==> src/rtl/multicycle_control_pkg.sv <==
// Shared definitions for the multicycle processor control path: opcode map,
// ALU operation codes, FSM state encodings, datapath mux selects and the
// control output bundle.
package multicycle_control_pkg;

    // Field widths
    localparam int OPCODE_NUM_BITS = 4;
    localparam int ALU_OP_NUM_BITS = 2;
    localparam int RETIRE_CNT_BITS = 32;

    // Opcode map
    localparam logic [OPCODE_NUM_BITS-1:0] OP_ADD  = 4'd0;
    localparam logic [OPCODE_NUM_BITS-1:0] OP_SUB  = 4'd1;
    localparam logic [OPCODE_NUM_BITS-1:0] OP_LD   = 4'd2;
    localparam logic [OPCODE_NUM_BITS-1:0] OP_ST   = 4'd3;
    localparam logic [OPCODE_NUM_BITS-1:0] OP_BEQ  = 4'd4;
    localparam logic [OPCODE_NUM_BITS-1:0] OP_HALT = 4'd15;

    // ALU operations; ADD/SUB opcodes share these encodings so EXECUTE
    // can forward the low opcode bits directly.
    localparam logic [ALU_OP_NUM_BITS-1:0] ALU_ADD = 2'd0;
    localparam logic [ALU_OP_NUM_BITS-1:0] ALU_SUB = 2'd1;

    // FSM states
    typedef enum logic [3:0] {
        ST_FETCH     = 4'd0,
        ST_DECODE    = 4'd1,
        ST_MEM_ADDR  = 4'd2,
        ST_MEM_READ  = 4'd3,
        ST_MEM_WB    = 4'd4,
        ST_MEM_WRITE = 4'd5,
        ST_EXECUTE   = 4'd6,
        ST_ALU_WB    = 4'd7,
        ST_BRANCH    = 4'd8,
        ST_HALT      = 4'd9
    } state_e;

    // Datapath mux selects
    localparam logic [1:0] SRCB_REG = 2'd0;
    localparam logic [1:0] SRCB_ONE = 2'd1;
    localparam logic [1:0] SRCB_IMM = 2'd2;

    localparam logic SRCA_PC       = 1'b0;
    localparam logic SRCA_REG      = 1'b1;
    localparam logic IORD_PC       = 1'b0;
    localparam logic IORD_ALUOUT   = 1'b1;
    localparam logic PCSRC_ALU     = 1'b0;
    localparam logic PCSRC_ALUOUT  = 1'b1;
    localparam logic M2R_ALUOUT    = 1'b0;
    localparam logic M2R_MDR       = 1'b1;

    // Complete control bundle driven into the datapath
    typedef struct packed {
        logic                       pc_write;
        logic                       ir_write;
        logic                       reg_write;
        logic                       mem_read;
        logic                       mem_write;
        logic                       iord;
        logic                       mem_to_reg;
        logic                       alu_src_a;
        logic [1:0]                 alu_src_b;
        logic [ALU_OP_NUM_BITS-1:0] alu_op;
        logic                       pc_src;
        logic                       halted;
    } ctrl_t;

    // True for every opcode the machine knows how to execute
    function automatic logic opcode_legal(input logic [OPCODE_NUM_BITS-1:0] op);
        logic ok;
        ok = 1'b0;
        case (op)
            OP_ADD, OP_SUB, OP_LD, OP_ST, OP_BEQ, OP_HALT: ok = 1'b1;
            default:                                       ok = 1'b0;
        endcase
        return ok;
    endfunction

endpackage

==> src/rtl/multicycle_control_output_decode.sv <==
// Pure combinational map from FSM state (plus the zero / mem_ready
// qualifiers and the opcode for EXECUTE's ALU op) to the control bundle.
// Everything not explicitly driven in a state stays 0.
module control_output_decode
    import multicycle_control_pkg::*;
(
    input  state_e                      state_i,
    input  logic [OPCODE_NUM_BITS-1:0]  opcode_i,
    input  logic                        zero_i,
    input  logic                        mem_ready_i,
    output ctrl_t                       ctrl_o
);

    // Per-state control decode
    always_comb begin
        ctrl_o = '0;
        case (state_i)
            ST_FETCH: begin
                // Read instruction at PC; PC+1 is written alongside IR
                ctrl_o.mem_read  = 1'b1;
                ctrl_o.iord      = IORD_PC;
                ctrl_o.alu_src_a = SRCA_PC;
                ctrl_o.alu_src_b = SRCB_ONE;
                ctrl_o.alu_op    = ALU_ADD;
                ctrl_o.pc_src    = PCSRC_ALU;
                ctrl_o.ir_write  = mem_ready_i;
                ctrl_o.pc_write  = mem_ready_i;
            end
            ST_DECODE: begin
                // Speculatively form PC + imm into ALUOut for BEQ
                ctrl_o.alu_src_a = SRCA_PC;
                ctrl_o.alu_src_b = SRCB_IMM;
                ctrl_o.alu_op    = ALU_ADD;
            end
            ST_EXECUTE: begin
                ctrl_o.alu_src_a = SRCA_REG;
                ctrl_o.alu_src_b = SRCB_REG;
                ctrl_o.alu_op    = opcode_i[ALU_OP_NUM_BITS-1:0];
            end
            ST_ALU_WB: begin
                ctrl_o.reg_write  = 1'b1;
                ctrl_o.mem_to_reg = M2R_ALUOUT;
            end
            ST_MEM_ADDR: begin
                ctrl_o.alu_src_a = SRCA_REG;
                ctrl_o.alu_src_b = SRCB_IMM;
                ctrl_o.alu_op    = ALU_ADD;
            end
            ST_MEM_READ: begin
                ctrl_o.mem_read = 1'b1;
                ctrl_o.iord     = IORD_ALUOUT;
            end
            ST_MEM_WB: begin
                ctrl_o.reg_write  = 1'b1;
                ctrl_o.mem_to_reg = M2R_MDR;
            end
            ST_MEM_WRITE: begin
                ctrl_o.mem_write = 1'b1;
                ctrl_o.iord      = IORD_ALUOUT;
            end
            ST_BRANCH: begin
                // Compare A - B; taken branch loads the precomputed target
                ctrl_o.alu_src_a = SRCA_REG;
                ctrl_o.alu_src_b = SRCB_REG;
                ctrl_o.alu_op    = ALU_SUB;
                ctrl_o.pc_src    = PCSRC_ALUOUT;
                ctrl_o.pc_write  = zero_i;
            end
            ST_HALT: begin
                ctrl_o.halted = 1'b1;
            end
            default: ctrl_o = '0;
        endcase
    end

endmodule

==> src/rtl/multicycle_control.sv <==
// Main control FSM of the multicycle processor. Holds the state register,
// the sticky illegal-opcode flag and the retired-instruction counter; the
// per-state output map lives in control_output_decode.
module multicycle_control
    import multicycle_control_pkg::*;
#(
    parameter int RETIRE_CNT_BITS_P = RETIRE_CNT_BITS
) (
    input  logic                          clk,
    input  logic                          reset,
    input  logic [OPCODE_NUM_BITS-1:0]    opcode,
    input  logic                          zero,
    input  logic                          mem_ready,
    output logic                          pc_write,
    output logic                          ir_write,
    output logic                          reg_write,
    output logic                          mem_read,
    output logic                          mem_write,
    output logic                          iord,
    output logic                          mem_to_reg,
    output logic                          alu_src_a,
    output logic [1:0]                    alu_src_b,
    output logic [ALU_OP_NUM_BITS-1:0]    alu_op,
    output logic                          pc_src,
    output logic                          halted,
    output logic                          illegal,
    output logic [RETIRE_CNT_BITS_P-1:0]  retired
);

    state_e                        state_q, state_d;
    logic                          illegal_q, illegal_d;
    logic [RETIRE_CNT_BITS_P-1:0]  retired_q, retired_d;
    logic                          retire_evt;
    logic                          illegal_evt;
    ctrl_t                         ctrl_raw;
    ctrl_t                         ctrl;

    // State register
    always_ff @(posedge clk) begin
        if (reset) begin
            state_q <= ST_FETCH;
        end else begin
            state_q <= state_d;
        end
    end

    // Next-state logic; only FETCH, MEM_READ and MEM_WRITE wait on memory
    always_comb begin
        state_d = state_q;
        case (state_q)
            ST_FETCH:     if (mem_ready) state_d = ST_DECODE;
            ST_DECODE: begin
                case (opcode)
                    OP_ADD, OP_SUB: state_d = ST_EXECUTE;
                    OP_LD, OP_ST:   state_d = ST_MEM_ADDR;
                    OP_BEQ:         state_d = ST_BRANCH;
                    OP_HALT:        state_d = ST_HALT;
                    default:        state_d = ST_FETCH;
                endcase
            end
            ST_EXECUTE:   state_d = ST_ALU_WB;
            ST_ALU_WB:    state_d = ST_FETCH;
            ST_MEM_ADDR:  state_d = (opcode == OP_LD) ? ST_MEM_READ : ST_MEM_WRITE;
            ST_MEM_READ:  if (mem_ready) state_d = ST_MEM_WB;
            ST_MEM_WB:    state_d = ST_FETCH;
            ST_MEM_WRITE: if (mem_ready) state_d = ST_FETCH;
            ST_BRANCH:    state_d = ST_FETCH;
            ST_HALT:      state_d = ST_HALT;
            default:      state_d = ST_FETCH;
        endcase
    end

    // Retire / illegal events: an instruction completes on the edge that
    // leaves a final state; illegal opcodes are caught in DECODE.
    always_comb begin
        retire_evt = 1'b0;
        case (state_q)
            ST_ALU_WB, ST_MEM_WB, ST_BRANCH: retire_evt = 1'b1;
            ST_MEM_WRITE:                    retire_evt = mem_ready;
            default:                         retire_evt = 1'b0;
        endcase
        illegal_evt = (state_q == ST_DECODE) && !opcode_legal(opcode);
    end

    // Next values of the illegal flag and retire counter (wraps naturally)
    always_comb begin
        illegal_d = illegal_q | illegal_evt;
        retired_d = retired_q;
        if (retire_evt) begin
            retired_d = retired_q + {{(RETIRE_CNT_BITS_P-1){1'b0}}, 1'b1};
        end
    end

    // Sticky illegal flag and retired counter; reset abandons in-flight work
    always_ff @(posedge clk) begin
        if (reset) begin
            illegal_q <= 1'b0;
            retired_q <= '0;
        end else begin
            illegal_q <= illegal_d;
            retired_q <= retired_d;
        end
    end

    control_output_decode u_decode (
        .state_i     (state_q),
        .opcode_i    (opcode),
        .zero_i      (zero),
        .mem_ready_i (mem_ready),
        .ctrl_o      (ctrl_raw)
    );

    // Output stage: reset kills every write/read enable immediately
    always_comb begin
        ctrl = ctrl_raw;
        if (reset) begin
            ctrl.pc_write  = 1'b0;
            ctrl.ir_write  = 1'b0;
            ctrl.reg_write = 1'b0;
            ctrl.mem_read  = 1'b0;
            ctrl.mem_write = 1'b0;
        end
    end

    assign pc_write   = ctrl.pc_write;
    assign ir_write   = ctrl.ir_write;
    assign reg_write  = ctrl.reg_write;
    assign mem_read   = ctrl.mem_read;
    assign mem_write  = ctrl.mem_write;
    assign iord       = ctrl.iord;
    assign mem_to_reg = ctrl.mem_to_reg;
    assign alu_src_a  = ctrl.alu_src_a;
    assign alu_src_b  = ctrl.alu_src_b;
    assign alu_op     = ctrl.alu_op;
    assign pc_src     = ctrl.pc_src;
    assign halted     = ctrl.halted;
    assign illegal    = illegal_q;
    assign retired    = retired_q;

endmodule

==> config.mk <==
export PLATFORM = asap7
export DESIGN_NAME = multicycle_control
export DESIGN_NICKNAME = d
export VERILOG_FILES = /design/src/rtl/multicycle_control_pkg.sv /design/src/rtl/multicycle_control_output_decode.sv /design/src/rtl/multicycle_control.sv
export SDC_FILE = /design/constraint.sdc
export NUM_CORES = 1
export LEC_CHECK = 0
export ABC_AREA = 1
export BUFFER_PORTS_ARGS = -buffer_cell BUFx4_ASAP7_75t_R
export CORE_MARGIN = 1.5
export CORE_UTILIZATION = 60
export CORNER = WC
export CTS_BUF_LIST = BUFx4_ASAP7_75t_R BUFx8_ASAP7_75t_R BUFx16f_ASAP7_75t_R
export CTS_CLUSTER_DIAMETER = 15
export DETAILED_ROUTE_END_ITERATION = 7
export MAX_ROUTING_LAYER = M5
export PLACE_DENSITY = 0.85
export SKIP_LAST_GASP = 1
export SLEW_MARGIN = 20
export SYNTH_ARGS = -nofsm -noshare
export SYNTH_HDL_FRONTEND = slang
export SYNTH_SLANG_ARGS = --single-unit
==> constraint.sdc <==
# times in ps, capacitances in fF
create_clock -name clk -period 1020 [get_ports clk]
set_clock_uncertainty 20 [all_clocks]
set_input_delay 51 -clock clk [delete_from_list [all_inputs] [get_ports clk]]
set_output_delay 51 -clock clk [all_outputs]
set_load 0.5 [all_outputs]
==> flow_metrics.env, run 1 <==
export IMPL_slew_headroom=0.353
export IMPL_crit_path_end_kind="flip-flop"
export IMPL_yosysTopAreaCell="DFFHQNx1"
export IMPL_rsz0062_at_grt="false"
export IMPL_drv_cap=0
export IMPL_clkTransAtPathRegs_ps=33
export IMPL_cts_buffers_inserted=5
export IMPL_rows=30
export IMPL_fin_cells=495
export IMPL_post_drt_via_cell_ratio=6.37
export IMPL_grt_pass1_vias=3125
export IMPL_crit_path_start_kind="flip-flop"
export IMPL_final_max_slew_viol_count=0
export IMPL_dr_pass1_iters=3
export IMPL_placed_cells=487
export IMPL_postSynthAreaPerCell_um2=0.111
export IMPL_grt_usage=0.106
export IMPL_num_vias=3153
export IMPL_dieArea_um2=130
export IMPL_outcome="complete, no violations"
export IMPL_ctsResizeCount=0
export IMPL_place_gp_congestion=0.616
export IMPL_antenna_cells=0
export IMPL_grt_max_degree=27
export IMPL_p_sw_frac=0.320
export IMPL_ctsHoldBuffers=0
export IMPL_drive_above_1_share=0.248
export IMPL_grt_pass1_wl_mm=1.44
export IMPL_cts_tree="built"
export IMPL_pwr_share_seq=0.447
export IMPL_arrival_ps=552
export IMPL_clk_path_buf_depth=2
export IMPL_worstPathRequired_ps=1059
export IMPL_drc_errors=0
export IMPL_async_flop_share=0
export IMPL_fin_crit_ps=514
export IMPL_cts_htree_levels=2
export IMPL_finalCritPeriodShare=0.504
export IMPL_comb_power_share=0.275
export IMPL_io_buffers=54
export IMPL_powerDensity_nw_per_um2=1650
export IMPL_netlist_area_um2=42.5
export IMPL_synth_top_area_frac=0.254
export IMPL_grt_ovfl_total=0
export IMPL_clk_latency_ps=81
export IMPL_wl_per_cell_um=1.74
export IMPL_start_util=0.627
export IMPL_ys_ff_latch=37
export IMPL_worstSetupPathType="reg -> reg"
export IMPL_ant_nets=0
export IMPL_p_int_uw=55.1
export IMPL_synthTopCellsByArea="DFFHQNx1 25%, NAND2x1 14%, NOR2x1 14%"
export IMPL_final_nets=442
export IMPL_p_switching_uw=26.2
export IMPL_synth_common_cells="67 x NAND2x1, 67 x NOR2x1, 60 x INVx1, 37 x DFFHQNx1"
export IMPL_ys_types=25
export IMPL_cts_root_buf="BUFx4"
export IMPL_die_y_um=11.4
export IMPL_peakVddDrop_v=0.000676
export IMPL_timing_setup_tns_ps=0
export IMPL_finalSetupViolations=0
export IMPL_ys_flop_type="DFFHQNx1"
export IMPL_clock_sinks=37
export IMPL_core_um2=67.8
export IMPL_holdCritPathClass="in -> reg"
export IMPL_critPathMaxFanout=17
export IMPL_max_freq_mhz=1950
export IMPL_clkPwrFrac=0.278
export IMPL_pin_count=55
export IMPL_synth_nets=391
export IMPL_synth_cells=383
export IMPL_p_leak_nw=674
export IMPL_die_w_um=11.4
export IMPL_synthToLayoutAreaGrowth_pct=16.7
export IMPL_dpl_hpwl_um=703
export IMPL_max_slew_worst_pin_slew_ps=207
export IMPL_hold_violations=0
export IMPL_yosys_warnings=1
export IMPL_cts_setup_buffers=0
export IMPL_drt_initial_drc_count=40
export IMPL_routed_wl_um=861
export IMPL_yosysSeqAreaShare=0.254
## cell usage in the layout (no fill, tap or decap)
cell type / n
AND2x2: 18
NAND2x1: 67
OR3x1: 4
AND3x2: 1
OA21x2: 7
BUFx8: 1
AOI21x1: 28
DFFHQNx1: 37
INVx1: 59
NAND2x2: 7
NAND3x1: 4
INVx2: 7
AOI211x1: 5
INVx4: 1
AND4x1: 3
OAI21x1: 28
XOR2x2: 1
NOR2x2: 4
NOR2x1: 67
NOR3x1: 12
AO21x1: 4
BUFx4: 60
AND3x1: 9
INVx3: 1
## worst max-delay path, cell delays in order, from the launching register on
cell      delay [ps]
DFFHQNx1         125
NAND2x2           66
NOR2x2            43
AOI21x1           50
NAND2x2           81
NAND2x1           52
OAI21x1           25
AOI21x1           27
## sequential cells by signal (all words and copies together) (netlist names)
signal and cells:
illegal 1, retired 32, state_q 4
## cells by family (layout without fill, tap and decap cells)
kind of cell | count (synthesis) | in the layout | share of synthesized area
AO/OA/AOI/OAI | 72 | 72 | 0.199
XOR/XNOR | 1 | 1 | 0.00377
AND/OR/NAND/NOR | 196 | 196 | 0.447
flip-flops | 37 | 37 | 0.254
buffers and inverters | 77 | 129 | 0.0963
## layer usage
metal / routed length, µm / share of wire / up-vias / global-route usage
M1: - / - / 1286 / -
M2: 331 / 0.38 / 1650 / 0.184
M3: 430 / 0.50 / 185 / 0.167
M4: 78 / 0.091 / 32 / 0.0254
M5: 21 / 0.024 / 0 / 0.0166
M6: 0 / 0 / 0 / -
M7: 0 / 0 / - / -
## worst paths after layout
path,slack [ps],cells after the start,end,startpoint
min reg2reg,77,1,retired[7]$_SDFFE_PP0P_,retired[7]$_SDFFE_PP0P_
max,506,7,retired[15]$_SDFFE_PP0P_,state_q[1]$_SDFFE_PP0P_
min,4,3,state_q[2]$_SDFFE_PP0P_,opcode[1]
max reg2reg,506,7,retired[15]$_SDFFE_PP0P_,state_q[1]$_SDFFE_PP0P_
## per-stage QoR
step                      total power [mW]  instance area [µm²]   util  setup slack, ps  hold WS, ps
final                               0.0820                 49.6  0.732              506         3.82
after global routing                0.0842                 49.6  0.732              486         2.57
after CTS                           0.0821                 49.6  0.732              507         2.98
after detailed placement            0.0606                 48.8  0.719              510         77.2
after global placement              0.0603                 48.8  0.719              525         74.0
after floorplan                     0.0558                 42.5      -              566         54.4
## area by class of cell
type | count | area, µm²
multi-input cells | 269 | 27.6
fillers | 375 | 18.2
flip-flops and latches | 37 | 10.8
repair buffers | 54 | 5.51
inverters | 67 | 3.08
well taps | 60 | 1.75
clock buffers | 7 | 0.787
clock inverters | 1 | 0.0729
## power by group through the flow
stage | Sequential, mW | Combinational, mW | Clock, mW
floorplan | 0.0380 | 0.0178 | 0
global placement | 0.0380 | 0.0223 | 0
detailed placement | 0.0381 | 0.0226 | 0
CTS | 0.0367 | 0.0227 | 0.0228
global route | 0.0367 | 0.0237 | 0.0238
finish | 0.0367 | 0.0225 | 0.0228
No activity file was read; power rests on OpenSTA's default activity.
==> run 2, diff against run 1 <==
--- a/config.mk
+++ b/config.mk
@@ -8,13 +8,13 @@
 export ABC_AREA = 1
 export BUFFER_PORTS_ARGS = -buffer_cell BUFx4_ASAP7_75t_R
 export CORE_MARGIN = 1.5
-export CORE_UTILIZATION = 60
+export CORE_UTILIZATION = 52
 export CORNER = WC
 export CTS_BUF_LIST = BUFx4_ASAP7_75t_R BUFx8_ASAP7_75t_R BUFx16f_ASAP7_75t_R
 export CTS_CLUSTER_DIAMETER = 15
 export DETAILED_ROUTE_END_ITERATION = 7
 export MAX_ROUTING_LAYER = M5
-export PLACE_DENSITY = 0.85
+export PLACE_DENSITY = 0.79
 export SKIP_LAST_GASP = 1
 export SLEW_MARGIN = 20
 export SYNTH_ARGS = -nofsm -noshare
==> constraint.sdc (replaced) <==
# times in ps, capacitances in fF
create_clock -name clk -period 460 [get_ports clk]
set_clock_uncertainty 20 [all_clocks]
set_input_delay 23 -clock clk [delete_from_list [all_inputs] [get_ports clk]]
set_output_delay 23 -clock clk [all_outputs]
set_load 0.5 [all_outputs]
==> run 2 against run 1 <==
Global-route usage shrank 0.63 points. Worst hold slack gained 3.2 ps. Die area increased by 11%. First-iteration DRC count down 15%. Register-to-register slack got worse by 490 ps. Critical path depth down 1. Total power is 130% higher. Flip-flop and latch count did not move. Sequential power grew 120%. Critical path type is now reg -> out. Critical endpoint is now mem_read.
==> flow_metrics.env, run 2 (same netlist as run 1, synthesis figures left out) <==
export IMPL_dr_max_layer_used="M5"
export IMPL_finalSetupViolations=0
export IMPL_critPathMaxFanout=5
export IMPL_p_switching_uw=60.5
export IMPL_rows=33
export IMPL_drv_cap=0
export IMPL_outcome="complete, no violations"
export IMPL_route_m3_wl_um=452
export IMPL_arrival_ps=406
export IMPL_clk_path_buf_depth=2
export IMPL_holdCritPathClass="in -> reg"
export IMPL_grt_pass1_wl_mm=1.47
export IMPL_reg2regPathDepth=8
export IMPL_core_um2=80.4
export IMPL_hold_violations=0
export IMPL_worstPathRequired_ps=417
export IMPL_place_area_um2=50.5
export IMPL_clkPwrFrac=0.218
export IMPL_m4_length_um=64
export IMPL_hp_start="reset"
export IMPL_drc_errors=0
export IMPL_num_vias=3262
export IMPL_max_slew_worst_pin_slew_ps=112
export IMPL_p_total_uw=185
export IMPL_pwr_share_seq=0.432
export IMPL_max_freq_mhz=2230
export IMPL_io_buffers=54
export IMPL_placed_cells=513
export IMPL_min_to="retired[19]$_SDFFE_PP0P_"
export IMPL_place_gp_congestion=0.617
export IMPL_post_drt_via_cell_ratio=6.02
export IMPL_grt_max_degree=15
export IMPL_cts_htree_levels=2
export IMPL_grt_pass1_vias=3157
export IMPL_dieArea_um2=145
export IMPL_routed_wl_um=910
export IMPL_final_max_slew_viol_count=0
export IMPL_clkTransAtPathRegs_ps=34
export IMPL_synthToLayoutAreaGrowth_pct=24.5
export IMPL_fin_area_um2=53.0
export IMPL_cts_root_buf="BUFx4"
export IMPL_final_cell_mix="67 x NAND2x1, 67 x NOR2x1, 59 x BUFx4"
export IMPL_fin_crit_ps=449
export IMPL_dr_pass1_iters=4
export IMPL_pin_count=55
export IMPL_comb_power_share=0.350
export IMPL_r2r_slack_ps=15
export IMPL_die_y_um=12.0
export IMPL_fillers=440
export IMPL_wl_per_cell_um=1.68
export IMPL_final_nets=485
export IMPL_clock_sinks=37
export IMPL_antenna_cells=0
export IMPL_fin_cells=542
export IMPL_r2r_start="state_q[1]$_SDFFE_PP0P_"
export IMPL_p_sw_frac=0.327
export IMPL_ant_nets=0
export IMPL_worstSetupPathType="reg -> out"
export IMPL_drive_above_1_share=0.317
export IMPL_crit_path_start_kind="flip-flop"
export IMPL_finalCritPeriodShare=0.975
export IMPL_p_int_uw=124
export IMPL_slew_headroom=0.649
export IMPL_p_leak_nw=739
export IMPL_grt_ovfl_total=0
export IMPL_drt_initial_drc_count=34
export IMPL_grt_usage=0.0995
export IMPL_cts_tree="built"
export IMPL_die_w_um=12.0
export IMPL_cts_buffers_inserted=5
export IMPL_drt_m2_wl_um=366
export IMPL_regArea_um2=10.8
export IMPL_powerDensity_nw_per_um2=3500
export IMPL_start_util=0.529
export IMPL_holdPathStages=4
export IMPL_rr_endpoint="retired[1]$_SDFFE_PP0P_"
export IMPL_clk_latency_ps=80
export IMPL_largest_register_ffs=32
export IMPL_peakVddDrop_v=0.00108
export IMPL_crit_path_end_kind="output pin"
export IMPL_dpl_hpwl_um=740
export IMPL_multi_input_area_um2=27.6
[run 2: power groups by stage]
stage	sequential, mW	combinational [mW]	clock, mW
finish	0.0801	0.0648	0.0403
global route	0.0801	0.0678	0.0426
CTS	0.0800	0.0587	0.0408
detailed placement	0.0841	0.0535	0
global placement	0.0840	0.0529	0
floorplan	0.0840	0.0391	0
[run 2: layout make-up]
type | instances | area share
Multi-Input combinational cell | 269 | 0.522
Sequential cell | 37 | 0.204
Timing Repair Buffer | 97 | 0.169
Inverter | 67 | 0.0584
Tap cell | 66 | 0.0363
Clock buffer | 5 | 0.00963
Clock inverter | 1 | 0.00110
[run 2: what timing repair did]
action / CTS / global route
pin swaps: 2 / 3
gates cloned: 0 / 0
hold buffers: 6 / 0
resized for setup: 1 / 4
setup endpoints to repair: 6 / 20
endpoints found under the hold margin: 16 / 0
setup buffers: 6 / 11
[run 2: stage by stage]
stage / util / hold WS, ps / setup TNS (ps) / worst slack (ps)
after floorplan: - / 26.4 / 0 / 5.89
after global placement: 0.628 / 64.8 / 0 / 14.3
after detailed placement: 0.628 / 64.9 / 0 / 3.80
after CTS: 0.647 / 6.34 / 0 / 6.76
after global routing: 0.659 / 9.57 / -0.0829 / -0.0829
final: 0.659 / 7.03 / 0 / 11.4
[run 2: worst max path at each step]
stage / from / to / slack (ps) / cells after the start
finish: state_q[2]$_SDFFE_PP0P_ / mem_read / 11 / 6
global route: state_q[3]$_SDFFE_PP0P_ / alu_op[0] / -0.08 / 6
CTS: state_q[0]$_SDFFE_PP0P_ / retired[17]$_SDFFE_PP0P_ / 7 / 9
detailed placement: state_q[1]$_SDFFE_PP0P_ / retired[20]$_SDFFE_PP0P_ / 4 / 7
global placement: state_q[1]$_SDFFE_PP0P_ / retired[20]$_SDFFE_PP0P_ / 14 / 7
floorplan: state_q[1]$_SDFFE_PP0P_ / retired[1]$_SDFFE_PP0P_ / 6 / 7
[run 2: routing by layer]
metal | global-route usage | vias to the layer above
M7 | - | -
M6 | - | 0
M5 | 0.0181 | 0
M4 | 0.0262 | 35
M3 | 0.157 | 137
M2 | 0.168 | 1720
M1 | - | 1370
[run 2: critical path, stage by stage (launching register included)]
cell	delay, ps
DFFHQNx1	90
BUFx2	43
AND2x2	37
INVx1	41
NOR2x1	40
AND2x2	38
BUFx4	38
